**src/rtl/fifo_stream_reader.sv**
```systemverilog
// fifo_stream_reader: read-side controller turning a registered-output FIFO into a valid/ready stream
//   clk, resetn (async, active-low), flush (sync clear of skid buffer and in-flight read)
//   fifo_empty, fifo_r_en, fifo_d_out : FIFO read port, data valid the cycle after an accepted read
//   m_valid, m_ready, m_data, m_last  : downstream stream, m_data is the skid buffer head
//   rd_count                          : delivered-word counter, wraps
//   FIFO_READER_LAST_EN               : when defined, m_last marks every BURST_LEN-th beat
module fifo_stream_reader #(
    parameter int DATA_WIDTH = 16,
    parameter int CNT_WIDTH  = 16,
    parameter int BURST_LEN  = 8
) (
    input  logic                  clk,
    input  logic                  resetn,
    input  logic                  flush,
    input  logic                  fifo_empty,
    output logic                  fifo_r_en,
    input  logic [DATA_WIDTH-1:0] fifo_d_out,
    output logic                  m_valid,
    input  logic                  m_ready,
    output logic [DATA_WIDTH-1:0] m_data,
    output logic                  m_last,
    output logic [CNT_WIDTH-1:0]  rd_count
);
    typedef enum logic [1:0] {EMPTY, ONE, TWO} occ_t;

    occ_t                  state_q, state_d;
    logic                  inflight_q;
    logic [DATA_WIDTH-1:0] head_q, head_d, tail_q, tail_d;
    logic                  pop, capture;
    logic [1:0]            occ;
    logic [2:0]            pending;

    if (BURST_LEN < 1 || BURST_LEN > (2 ** CNT_WIDTH) - 1) begin : g_bad_burst
        $error("BURST_LEN out of range");
    end

    assign occ     = (state_q == EMPTY) ? 2'd0 : (state_q == ONE) ? 2'd1 : 2'd2;
    assign m_valid = state_q != EMPTY;
    assign m_data  = head_q;
    assign pop     = m_valid & m_ready;
    // returning read data is dropped while flushing
    assign capture = inflight_q & !flush;
    // words held plus words on their way, minus the one leaving this edge; pop implies occ >= 1
    assign pending   = {1'b0, occ} + {2'b0, inflight_q} - {2'b0, pop};
    assign fifo_r_en = resetn & !fifo_empty & !flush & (pending < 3'd2);

    always_ff @(posedge clk or negedge resetn) begin
        if (!resetn) begin
            state_q    <= EMPTY;
            inflight_q <= 1'b0;
            head_q     <= '0;
            tail_q     <= '0;
            rd_count   <= '0;
        end else begin
            state_q    <= state_d;
            inflight_q <= fifo_r_en;
            head_q     <= head_d;
            tail_q     <= tail_d;
            if (pop)
                rd_count <= rd_count + CNT_WIDTH'(1);
        end
    end

    always_comb begin
        state_d = state_q;
        head_d  = head_q;
        tail_d  = tail_q;
        if (flush)
            state_d = EMPTY;
        else
            case (state_q)
                EMPTY: if (capture) begin
                    state_d = ONE;
                    head_d  = fifo_d_out;
                end
                ONE: if (capture && pop)
                    head_d = fifo_d_out;
                else if (capture) begin
                    state_d = TWO;
                    tail_d  = fifo_d_out;
                end else if (pop)
                    state_d = EMPTY;
                TWO: if (pop) begin
                    head_d  = tail_q;
                    tail_d  = fifo_d_out;
                    state_d = capture ? TWO : ONE;
                end
                default: state_d = EMPTY;
            endcase
    end

    // a read is only issued when a slot is guaranteed, so TWO never sees a capture
    assert property (@(posedge clk) disable iff (!resetn) !(capture && state_q == TWO));

`ifdef FIFO_READER_LAST_EN
    logic [CNT_WIDTH-1:0] burst_cnt;

    assign m_last = m_valid & (burst_cnt == CNT_WIDTH'(BURST_LEN - 1));

    always_ff @(posedge clk or negedge resetn) begin
        if (!resetn)
            burst_cnt <= '0;
        else if (flush)
            burst_cnt <= '0;
        else if (pop)
            burst_cnt <= m_last ? '0 : burst_cnt + CNT_WIDTH'(1);
    end
`else
    assign m_last = 1'b0;
`endif

endmodule

```
**config.mk**
```make
export PLATFORM = ihp-sg13g2
export DESIGN_NAME = fifo_stream_reader
export DESIGN_NICKNAME = d
export VERILOG_FILES = /design/src/rtl/fifo_stream_reader.sv
export SDC_FILE = /design/constraint.sdc
export NUM_CORES = 1
export LEC_CHECK = 0
export ABC_AREA = 1
export BUFFER_PORTS_ARGS = -buffer_cell sg13g2_buf_1
export CELL_PAD_IN_SITES_DETAIL_PLACEMENT = 0
export CELL_PAD_IN_SITES_GLOBAL_PLACEMENT = 1
export CORE_ASPECT_RATIO = 0.75
export CORE_MARGIN = 24
export CORE_UTILIZATION = 42
export DETAILED_ROUTE_END_ITERATION = 8
export HOLD_SLACK_MARGIN = 0.03
export PLACE_DENSITY = 0.84
export SETUP_SLACK_MARGIN = 0.1
export SLEW_MARGIN = 20
export SYNTH_ARGS = -nofsm -noshare
export SYNTH_HDL_FRONTEND = slang
export SYNTH_SLANG_ARGS = --single-unit
```
**constraint.sdc**
```tcl
create_clock -name clk -period 1.54 [get_ports clk]
set_clock_uncertainty 0.15 [all_clocks]
set_input_delay 0 -clock clk [delete_from_list [all_inputs] [get_ports clk]]
set_output_delay 0 -clock clk [all_outputs]
set_load 0.05 [all_outputs]
```
# Word level (Yosys, flattened, before mapping)
# Cells that the tools add are included.
# Widths: inputs -> output; s select.
# op_classes
n_reduce_logical	10
addsub	3
bitwise	6
n_mux	17
magnitude_cmp	1
n_eq_ne	11
# ops
operator	n
$mux 16	5
$pmux 16 s3	1
$pmux 16 s2	1
$mux 2	9
$add 16x1->16 const B	1
$reduce_and 5->1	2
$ne 3x3->1 const B	3
$ne 2x2->1 const B	4
$pmux 2 s3	1
$and 1x1->1	5
$ne 4x4->1 const B	1
$reduce_and 4->1	1
$reduce_bool 2->1	2
$add 2x1->3	1
$lt 3x2->1 const B	1
$reduce_bool 3->1	1
$sub 3x1->3	1
$eq 2x1->1 const B	1
$eq 2x2->1 const B	1
$logic_not 1->1	2
$logic_not 2->1	1
$ne 2x1->1 const B	1
$logic_and 1x1->1	1
$not 1->1	1
# word_totals
word_cells	53
output_inout_bits	35
register_bits	51
inputBits	21

# Depth between registers and ports, before layout
# Gate-level depths: netlist of the first run.
# logic_depth
depth_word	7
ltp_mapped	10
mapped_depth_nobuf	9

# Least setup slack after synthesis of the first run
# OpenSTA, ideal clock, no wires.
# synth_timing
path_kind	flip-flop to flip-flop
from	reg rd_count[1]
to	reg rd_count[15]
stages_incl_launch_ff	9
setup_ns	0.129
required_time_ns	1.261
period_less_slack_ns	1.616
arrival_ns	1.337
path_buffers	0
slack_ns	-0.076
path_cell_list	dfrbpq_1 nand2_2 nor3_2 nand4_1 nor3_2 nand3_1 nor3_2 nand3_1 xnor2_1
# synth_via
elab_chain_cells	1
# synth_rtl
element	line	rtl
start: declaration	22	output logic [CNT_WIDTH-1:0] rd_count
start signal: assignment	60	rd_count <= rd_count + CNT_WIDTH'(1);
$add 16x1->16	60	
# Every way passes these cells.
# A chain may end at the register's enable or synchronous reset.

# Worst setup path in the final report of the first run
# layout_timing
from	reg rd_count[2]
to	reg rd_count[15]
# The elaborated chain is that of the path after synthesis.

==> results.md, run 1 <==
* Clock slew at reported path FFs at 50 ps
* Worst Setup End Kind: register
* Iter 0 DRT Violations at 74
* Max-Cap Viols at 0
* Relative slew slack at 90.4%
* Port Buffers at 54
* Compound-cell area share of the yosys netlist at 12.2%
* # DRC at 0
* Critical path fanouts, max at 3
* Power per cell area at 822 nW/um^2
* Core Area at 9660 um^2
* Final Max Tran Viols at 0
* Storage cell area at 2510 um^2
* NumNets Final at 398
* Filler cell count at 560
* Tcrit/Tclk final at 90.2%
* CTS tree: done
* VDD IR max at 10400 uV
* Die width at 164 um
* Worst Max-Slew Pin Slew at 240 ps
* Worst EP required at 1500 ps
* Largest family of logic cells by synthesized area: simple AND/OR/NAND/NOR gates
* Vias/cell at 5.24
* Main synth FF type: dfrbpq_1
* Unique masters post-synth at 21
* Worst setup SP type: register
* Multi-input logic area at 1480 um^2
* Top cells by area, synth: dfrbpq_1, a21oi_1, nor2_1
* Area delta synth->final at 27.9%
* Vias after detailed routing at 2001
* Most frequent cells after synthesis: dfrbpq_1, nor2_1, a21oi_1
* Final global-route overflow total at 0
* Num CTS Buffers at 9
* Reg2Reg Setup Slack at 150 ps
* Register area share after synthesis at 58.8%
* Static Leak at 288 nW
* N_taps at 0
* CTS Root Cell: buf_4
* Share of cells above drive strength 1 at 10.2%
* Synthesized cell area at 4250 um^2
* Final setup viols at 0
* Flop pwr share at 58.1%
* Yosys top cell area share at 58.8%
* Simple-gate share of the synthesized area at 18.1%
* Fmax at 720 MHz
* Net Sw Power at 0.00139 W
* XOR/XNOR Fraction of Synth Area at 3.76%
* Vias in the first global route at 2115
* WS Path Type: reg2reg
* Final Hold Fails at 0
* Mean Syn Cell Area at 16.0 um^2
* Detailed Route WL at 7970 um
* Post-route design area at 5440 um^2
* Syn_nets at 286
* Post-route ant nets at 0
* Antenna diodes at 0
* Longest Clk Path Bufs at 2
* Starting density of the core at 44.0%
* Clock H-tree levels at 3
* Num ports at 56
* Clock latency at the later pin of the worst-skew pair at 230 ps
* Placed inst area at 4840 um^2
* Router iterations before antenna repair at 4
* Leading area contributor after synthesis: dfrbpq_1
* Synthesized flop and latch total at 51
* Die H at 135 um
* Fin crit period at 1390 ps
* Post-synthesis cell count at 265
* CP Data Arrival Time at 1350 ps
* Drt wl/cell at 20.9 um
* CTS sink count at 51
* Largest net degree at the start of global routing at 9
* Mux cell area share after synthesis at 0%
* Run status: complete, no violations
* Worst Hold Class: reg2reg
* HPWL after detailed placement at 6160 um
* RSZ-0062 raised after global routing: true
* DIE AREA at 22200 um^2
* Final GP Congestion at 0.483
* Count leader, synth: dfrbpq_1
* Ys Warns at 1
* Max-fanout violation count at 0
* Clock Power Share at 11.8%
* Comb pwr share at 30.1%
* Int Pwr at 0.00308 W
* First-pass GRT wire length at 12400 um
* Sw frac at 31.1%
* FP Rows at 22
* Antenna violations before repair at 0
* Final TNS setup at 0 ps
* GRT Total Usage at 5.01%
power by group through the flow:
stage / Sequential, W / Clock, W / Combinational (W)
final: 0.00260 / 0.000526 / 0.00134
after global routing: 0.00263 / 0.000586 / 0.00148
after CTS: 0.00261 / 0.000539 / 0.00132
after detailed placement: 0.00263 / 0 / 0.00129
after global placement: 0.00262 / 0 / 0.00128
after floorplan: 0.00306 / 0 / 0.000467
critical path, cell delays in order (launching register included):
cell	delay, ps
dfrbpq_2	200
inv_2	30
nor3_2	130
nand4_1	170
nor3_2	110
nand3_1	150
nor3_2	120
nand3_1	110
xnor2_1	110
logic make-up (layout without fill, tap and decap cells):
kind of cell              count (synthesis)  count (layout)
and+or+nand+nor                          95              95
xor gates and xnor gates                 11              11
other                                     1               1
buffers and inverters                    50             167
DFF                                      51              51
AOI/OAI and AO/OA                        57              57
worst paths after layout:
check	end	from	cells after the start
min	rd_count[15]	rd_count[15]	1
max	rd_count[15]	rd_count[2]	8
min reg2reg	rd_count[15]	rd_count[15]	1
max reg2reg	rd_count[15]	rd_count[2]	8
max in group asynchronous	m_data[1]	resetn	4
min in group asynchronous	rd_count[4]	resetn	2
what timing repair did:
item | 4_1_cts | 5_1_grt
hold buffers | 21 | 0
setup buffers | 1 | 5
cloned | 0 | 0
hold endpoints to repair | 39 | 0
pin swaps | 1 | 1
endpoints found under the setup margin | 3 | 25
gates resized for setup | 2 | 11
cells in the final DEF (no fill, tap or decap), drive strengths merged, types with 5 or more instances in the layout:
| master | n |
|---|---|
| dlygate4sd3 | 21 |
| nor3 | 8 |
| dfrbpq | 51 |
| inv | 44 |
| xnor2 | 8 |
| a21oi | 39 |
| nor2 | 50 |
| nand3 | 5 |
| nand2 | 24 |
| buf | 102 |
| o21ai | 18 |
state kept, by name, indices dropped and copies added (netlist names):
| signal | cells |
|---|---|
| rd_count | 16 |
| m_data | 16 |
| inflight_q | 1 |
| tail_q | 16 |
| state_q | 2 |
area by class of cell:
cell class	instances	area share (%)
sequential	51	46.2
multi-input combinational	163	27.2
timing repair buffer	112	19.3
inverter	39	4.07
clock buffer	11	2.67
clock inverter	5	0.501
tie	1	0.134
stage by stage:
step / power, W / utilization [%] / instances / hold WS (ps) / worst slack [ps]
5_1_grt: 0.00470 / 56.3 / 382 / 159 / 29.6
6_report: 0.00447 / 56.3 / 382 / 140 / 150
4_1_cts: 0.00447 / 55.6 / 377 / 143 / 108
2_1_floorplan: 0.00353 / - / 265 / -72.9 / 20.8
3_5_place_dp: 0.00392 / 50.1 / 339 / -9.11 / 88.0
3_3_place_gp: 0.00389 / 50.1 / 339 / -14.1 / 128
routing by layer:
layer	up-vias	wire length, um	global-route usage (%)
Metal4	0	52	0
Metal2	880	4170	11.3
Metal1	1111	-	-
Metal3	10	3750	8.96
Metal5	-	0	0
Power figures use the tool's default switching activity.
==> inputs of run 2 (changes only) <==
--- a/config.mk
+++ b/config.mk
@@ -5,16 +5,15 @@
 export SDC_FILE = /design/constraint.sdc
 export NUM_CORES = 1
 export LEC_CHECK = 0
-export ABC_AREA = 1
 export BUFFER_PORTS_ARGS = -buffer_cell sg13g2_buf_1
 export CELL_PAD_IN_SITES_DETAIL_PLACEMENT = 0
 export CELL_PAD_IN_SITES_GLOBAL_PLACEMENT = 1
-export CORE_ASPECT_RATIO = 0.75
+export CORE_ASPECT_RATIO = 1.5
 export CORE_MARGIN = 24
-export CORE_UTILIZATION = 42
+export CORE_UTILIZATION = 45
 export DETAILED_ROUTE_END_ITERATION = 8
 export HOLD_SLACK_MARGIN = 0.03
-export PLACE_DENSITY = 0.84
+export PLACE_DENSITY = 0.85
 export SETUP_SLACK_MARGIN = 0.1
 export SLEW_MARGIN = 20
 export SYNTH_ARGS = -nofsm -noshare
==> run 2 against run 1 <==
Final cell count fell by 29%. Highest routed layer unchanged. Combinational power fell by 59%. Largest power group unchanged. Flip-flop and latch count did not move. Largest cell class unchanged. Non-clock buffer count fell by 18. Critical endpoint is now m_data[15]. Fmax rose by 7.1%.
==> results.md, run 2 <==
* Critical Path Max Stage Delay at 240 ps
* Vias in the first global route at 1630
* DRT Metal2 WL at 4320 um
* Max-fanout violation count at 0
* NumNets Final at 288
* # DRC at 0
* Int Pwr at 0.00245 W
* Vias after detailed routing at 1441
* N_taps at 0
* Post-synthesis cell count at 168
* Antenna diodes at 0
* Worst Max-Slew Pin Slew at 244 ps
* Tcrit/Tclk final at 84.3%
* First-pass GRT wire length at 11400 um
* Ys Warns at 1
* Sw frac at 22.6%
* Final Power at 0.00317 W
* Mean Syn Cell Area at 24.9 um^2
* CP cell instances: nor2b_2 > a22oi_1 > nor2_2 > buf_1 > mux2_1
* Commonest non-fill, non-tap cell in the layout: buf_1
* Static Leak at 267 nW
* Clock Power Share at 15.7%
* RSZ-0062 raised after global routing: false
* HPWL after detailed placement at 5720 um
* Fmax at 770 MHz
* CTS Root Cell: buf_4
* Syn_nets at 189
* Leading area contributor after synthesis: dfrbpq_1
* Core Area at 8870 um^2
* CTS sink count at 51
* Drt wl/cell at 26.7 um
* Power per cell area at 620 nW/um^2
* Metal3 wire len at 2840 um
* Worst Hold Class: in2async
* Num CTS Buffers at 9
* Metal4 WL at 35 um
* Final setup viols at 0
* Commonest cells after routing, fill and taps aside: buf_1, dfrbpq_1, mux2_1
* Bufs and invs on worst path at 1
* Unique masters post-synth at 26
* Net Sw Power at 0.000715 W
* Count leader, synth: dfrbpq_1
* Top Family by Delay on Critical Path: simple AND/OR/NAND/NOR gates
* Synthesized flop and latch total at 51
* Final global-route overflow total at 0
* Iter 0 DRT Violations at 84
* Port Buffers at 54
* Clock latency at the later pin of the worst-skew pair at 230 ps
* VDD IR max at 5350 uV
* Worst EP required at 1510 ps
* Register area share after synthesis at 59.8%
* Top cells by area, synth: dfrbpq_1, mux2_1, xnor2_1
* Max-Cap Viols at 0
* Clock slew at reported path FFs at 50 ps
* FP Rows at 30
* Worst setup SP type: register
* WS Path Type: reg2reg
* Clock H-tree levels at 3
* Final TNS setup at 0 ps
* Starting density of the core at 47.1%
* CTS tree: done
* Antenna violations before repair at 0
* Yosys top cell area share at 59.8%
* Area delta synth->final at 22.3%
* Run status: complete, no violations
* Relative slew slack at 90.3%
* Router iterations before antenna repair at 4
* Most frequent cells after synthesis: dfrbpq_1, mux2_1, xnor2_1
* GRT Total Usage at 4.99%
* Share of cells above drive strength 1 at 7.41%
* Final Hold Fails at 0
* Post-route ant nets at 0
* Die H at 166 um
* Die width at 127 um
* Reg2Reg Setup Slack at 240 ps
* Main synth FF type: dfrbpq_1
* Longest Clk Path Bufs at 2
* Layout Utilization at 57.6%
* CP Data Arrival Time at 1270 ps
* Detailed Route WL at 7200 um
* Synthesized cell area at 4180 um^2
* Fin crit period at 1300 ps
* Largest net degree at the start of global routing at 9
* Flop pwr share at 67.1%
* Final GP Congestion at 0.539
* Final Max Tran Viols at 0
* Num ports at 56
* Comb pwr share at 17.3%
* Critical path fanouts, max at 8
* Vias/cell at 5.34
* Crit-path slowest cell: dfrbpq_1
* DIE AREA at 21000 um^2
* Worst Setup End Kind: register
[run 2: area by class of cell]
type	instances	area [um^2]
tie	1	7.26
fill	463	3760
clock inverter	5	27.2
sequential	51	2500
inverter	4	23.6
timing repair buffer	94	869
clock buffer	9	131
multi-input combinational	106	1550
[run 2: repair_timing]
item / in CTS / in global routing
gates resized for setup: 0 / 0
setup endpoints to repair: 0 / 2
hold buffers: 20 / 0
setup buffers: 0 / 2
hold endpoints to repair: 36 / 0
[run 2: logic make-up (layout without fill, tap and decap cells)]
logic type,Yosys count,count (layout),share of synthesized area [%]
other cells,1,1,0.174
buf+inv,10,112,2.87
xor+xnor,16,16,5.56
mux,50,50,21.7
compound gates,7,7,1.82
simple gates,33,33,8.04
flops,51,51,59.8
[run 2: path summary, 6_finish.rpt]
check	start	end	depth (start not counted)
max in group asynchronous	resetn	m_data[12]	3
max	inflight_q	m_data[15]	5
min in group clk	rd_count[15]	rd_count[15]	1
min	resetn	tail_q[15]	2
max reg2reg	inflight_q	m_data[15]	5
min reg2reg	rd_count[15]	rd_count[15]	1
[run 2: layer usage]
metal / part of all wire (%) / vias up / track usage [%]
Metal1: - / 832 / -
Metal2: 60 / 605 / 13.4
Metal3: 39 / 4 / 7.21
Metal4: 0.49 / 0 / 0
Metal5: 0 / - / 0
[run 2: power groups by stage]
stage | Combinational, W | Clock [W] | Sequential, W
final | 0.000547 | 0.000496 | 0.00212
after global routing | 0.000583 | 0.000560 | 0.00214
after CTS | 0.000555 | 0.000506 | 0.00213
after detailed placement | 0.000526 | 0 | 0.00215
after global placement | 0.000520 | 0 | 0.00215
after floorplan | 0.000138 | 0 | 0.00237
[run 2: worst reg2reg max path, stage by stage, from the launching register on]
cell and delay [ps]:
dfrbpq_1 240, nor2b_2 160, a22oi_1 100, nor2_2 90
buf_1 240, mux2_1 220
[run 2: metrics by stage]
stage               std cells  cell area [um^2]  worst slack [ps]  hold WS [ps]
floorplan                 168              4180               217         -94.1
global placement          234              4610               258          51.2
detailed placement        234              4610               231          56.1
CTS                       268              5090               218          54.0
global route              270              5110               137          58.3
finish                    270              5110               242          38.7
==> inputs of run 3 (changes only) <==
--- a/config.mk
+++ b/config.mk
@@ -5,15 +5,16 @@
 export SDC_FILE = /design/constraint.sdc
 export NUM_CORES = 1
 export LEC_CHECK = 0
+export ABC_AREA = 1
 export BUFFER_PORTS_ARGS = -buffer_cell sg13g2_buf_1
 export CELL_PAD_IN_SITES_DETAIL_PLACEMENT = 0
 export CELL_PAD_IN_SITES_GLOBAL_PLACEMENT = 1
 export CORE_ASPECT_RATIO = 1.5
 export CORE_MARGIN = 24
-export CORE_UTILIZATION = 45
+export CORE_UTILIZATION = 38
 export DETAILED_ROUTE_END_ITERATION = 8
 export HOLD_SLACK_MARGIN = 0.03
-export PLACE_DENSITY = 0.85
+export PLACE_DENSITY = 0.81
 export SETUP_SLACK_MARGIN = 0.1
 export SLEW_MARGIN = 20
 export SYNTH_ARGS = -nofsm -noshare
==> constraint.sdc (replaced) <==
create_clock -name clk -period 1.1 [get_ports clk]
set_clock_uncertainty 0.15 [all_clocks]
set_input_delay 0 -clock clk [delete_from_list [all_inputs] [get_ports clk]]
set_output_delay 0 -clock clk [all_outputs]
set_load 0.05 [all_outputs]
==> run 3 against run 2 <==
Non-clock buffer count grew 74. The run now ends with hold timing, setup timing unresolved. Final area rose by 26%. Sequential power grew 72%. Setup slack lost 590 ps. Routed wire length is 31% higher. Power is 120% higher. Clock power increased by 52%. Largest power group unchanged. Fmax is 11% lower.
==> results.md, run 3 (synthesis results as in run 1) <==
* Max-Cap Viols at 0
* N_taps at 0
* Worst setup SP type: register
* CP startpoint: rd_count[2]
* Vias after detailed routing at 2187
* Clock H-tree levels at 3
* Post-cts hold buffer count at 20
* Bufs and invs on worst path at 2
* Commonest non-fill, non-tap cell in the layout: buf_1
* PnR worst setup slack at -350 ps
* Worst EP required at 1060 ps
* Final setup viols at 44
* Detailed Route WL at 9450 um
* Fin crit period at 1450 ps
* FP Rows at 33
* CP most frequent cell: nor3_2
* Run status: finished with violations
* Post-route design area at 6430 um^2
* CTS sink count at 51
* Tcrit/Tclk final at 132%
* Antenna violations before repair at 0
* Core Area at 10700 um^2
* Worst Max-Slew Pin Slew at 254 ps
* Critical Path Max Stage Delay at 200 ps
* DIE AREA at 23900 um^2
* First-pass GRT wire length at 14700 um
* Int Pwr at 0.00490 W
* Fmax at 690 MHz
* Die H at 178 um
* RSZ-0062 raised after global routing: true
* Clock Power Share at 10.6%
* Vias/cell at 4.99
* Final global-route overflow total at 0
* Critical path fanouts, max at 2
* Worst Hold Class: in2reg
* Final GP Congestion at 0.509
* Violated checks: hold timing, setup timing
* Filler cell count at 598
* Comb pwr share at 38.1%
* Worst R2R Start: rd_count[2]
* Final Hold Fails at 2
* Worst Setup End Kind: register
* Relative slew slack at 89.9%
* CTS Root Cell: buf_4
* VDD IR max at 8160 uV
* Reg2Reg Setup Slack at -350 ps
* Area delta synth->final at 51.2%
* Top Family by Delay on Critical Path: simple AND/OR/NAND/NOR gates
* Longest Clk Path Bufs at 2
* Commonest cells after routing, fill and taps aside: buf_1, dfrbpq_1, inv_1
* Sw frac at 31.2%
* Layout Utilization at 60.0%
* Max-fanout violation count at 0
* Placed inst area at 5420 um^2
* Clock latency at the later pin of the worst-skew pair at 240 ps
* Num CTS Buffers at 9
* Num ports at 56
* Port Buffers at 54
* Hold_sp: flush
* Post-route ant nets at 0
* Final Max Tran Viols at 0
* Drt wl/cell at 21.6 um
* GRT Total Usage at 5.69%
* Starting density of the core at 39.7%
* CTS tree: done
* Iter 0 DRT Violations at 95
* WS Path Type: reg2reg
* CP Data Arrival Time at 1410 ps
* Antenna diodes at 0
* Vias in the first global route at 2257
* Clock slew at reported path FFs at 50 ps
* CP cell instances: inv_2 > nor3_2 > nand4_1 > buf_2 > nor3_2 > nand3_1 > nor3_2 > nand3_1 > xnor2_1
* Static Leak at 310 nW
* Net Sw Power at 0.00222 W
* Power per cell area at 1110 nW/um^2
* Die width at 134 um
* NumNets Final at 454
* Share of cells above drive strength 1 at 27.9%
* Router iterations before antenna repair at 4
* Pre-CTS setup slack at -239 ps
* Crit-path slowest cell: dfrbpq_2
* Hold_ws at -45.7 ps
* HPWL after detailed placement at 6660 um
* Largest net degree at the start of global routing at 9
* Flop pwr share at 51.3%
* # DRC at 0
## run 3: changes by cell type in the layout (fill, tap and decap cells not counted), moves of 16 or more
| cell | change |
|---|---|
| buf_8 | +17 |
| buf_1 | +39 |
| nor2_2 | +31 |
| a21oi_1 | +28 |
| inv_1 | +27 |
| mux2_1 | -50 |
| o21ai_1 | +16 |
## run 3: area by class of cell
| cell class | instances | area, um^2 | area share [%] |
|---|---|---|---|
| clock buffer | 11 | 145 | 2.26 |
| clock inverter | 5 | 27.2 | 0.423 |
| inverter | 39 | 247 | 3.84 |
| multi-input combinational | 163 | 1670 | 26.0 |
| sequential | 51 | 2510 | 39.0 |
| tie | 1 | 7.26 | 0.113 |
| timing repair buffer | 168 | 1820 | 28.3 |
## run 3: worst register-to-register path: stages (launching register included)
cell and delay [ps]:
dfrbpq_2 200, inv_2 30, nor3_2 110, nand4_1 130, buf_2 120, nor3_2 100
nand3_1 170, nor3_2 110, nand3_1 100, xnor2_1 110
## run 3: what timing repair did
| action | in CTS | in global routing |
|---|---|---|
| setup endpoints to repair | 49 | 52 |
| pin swaps | 6 | 13 |
| resized for setup | 33 | 20 |
| setup buffers | 16 | 11 |
| hold endpoints to repair | 40 | 2 |
## run 3: routing by layer
metal	global-route usage (%)	routed length, um	up-vias
Metal5	0	0	-
Metal4	0	109	0
Metal3	7.99	3740	22
Metal2	15.6	5610	940
Metal1	-	-	1225
## run 3: metrics by stage
stage | power (W) | setup TNS (ps) | hold slack [ps] | cells
after detailed placement | 0.00593 | -6070 | 3.88 | 375
final | 0.00712 | -8120 | -45.7 | 438
after floorplan | 0.00527 | -1830 | -75.8 | 265
after CTS | 0.00695 | -5710 | -54.4 | 427
after global routing | 0.00750 | -11570 | -41.3 | 438
after global placement | 0.00587 | -4950 | -1.05 | 375
## run 3: worst paths after layout
kind | end | cells past startpoint
worst max-delay path | rd_count[15] | 9
worst min-delay path | state_q[1] | 5
min in group asynchronous | rd_count[2] | 2
worst min register to register | tail_q[2] | 2
max in group asynchronous | m_data[7] | 4
worst max register to register | rd_count[15] | 9
## run 3: power groups by stage
stage	clock network [W]	registers [W]	logic, W
floorplan	0	0.00432	0.000952
global placement	0	0.00365	0.00222
detailed placement	0	0.00367	0.00226
CTS	0.000783	0.00365	0.00252
global route	0.000862	0.00369	0.00294
finish	0.000753	0.00365	0.00272
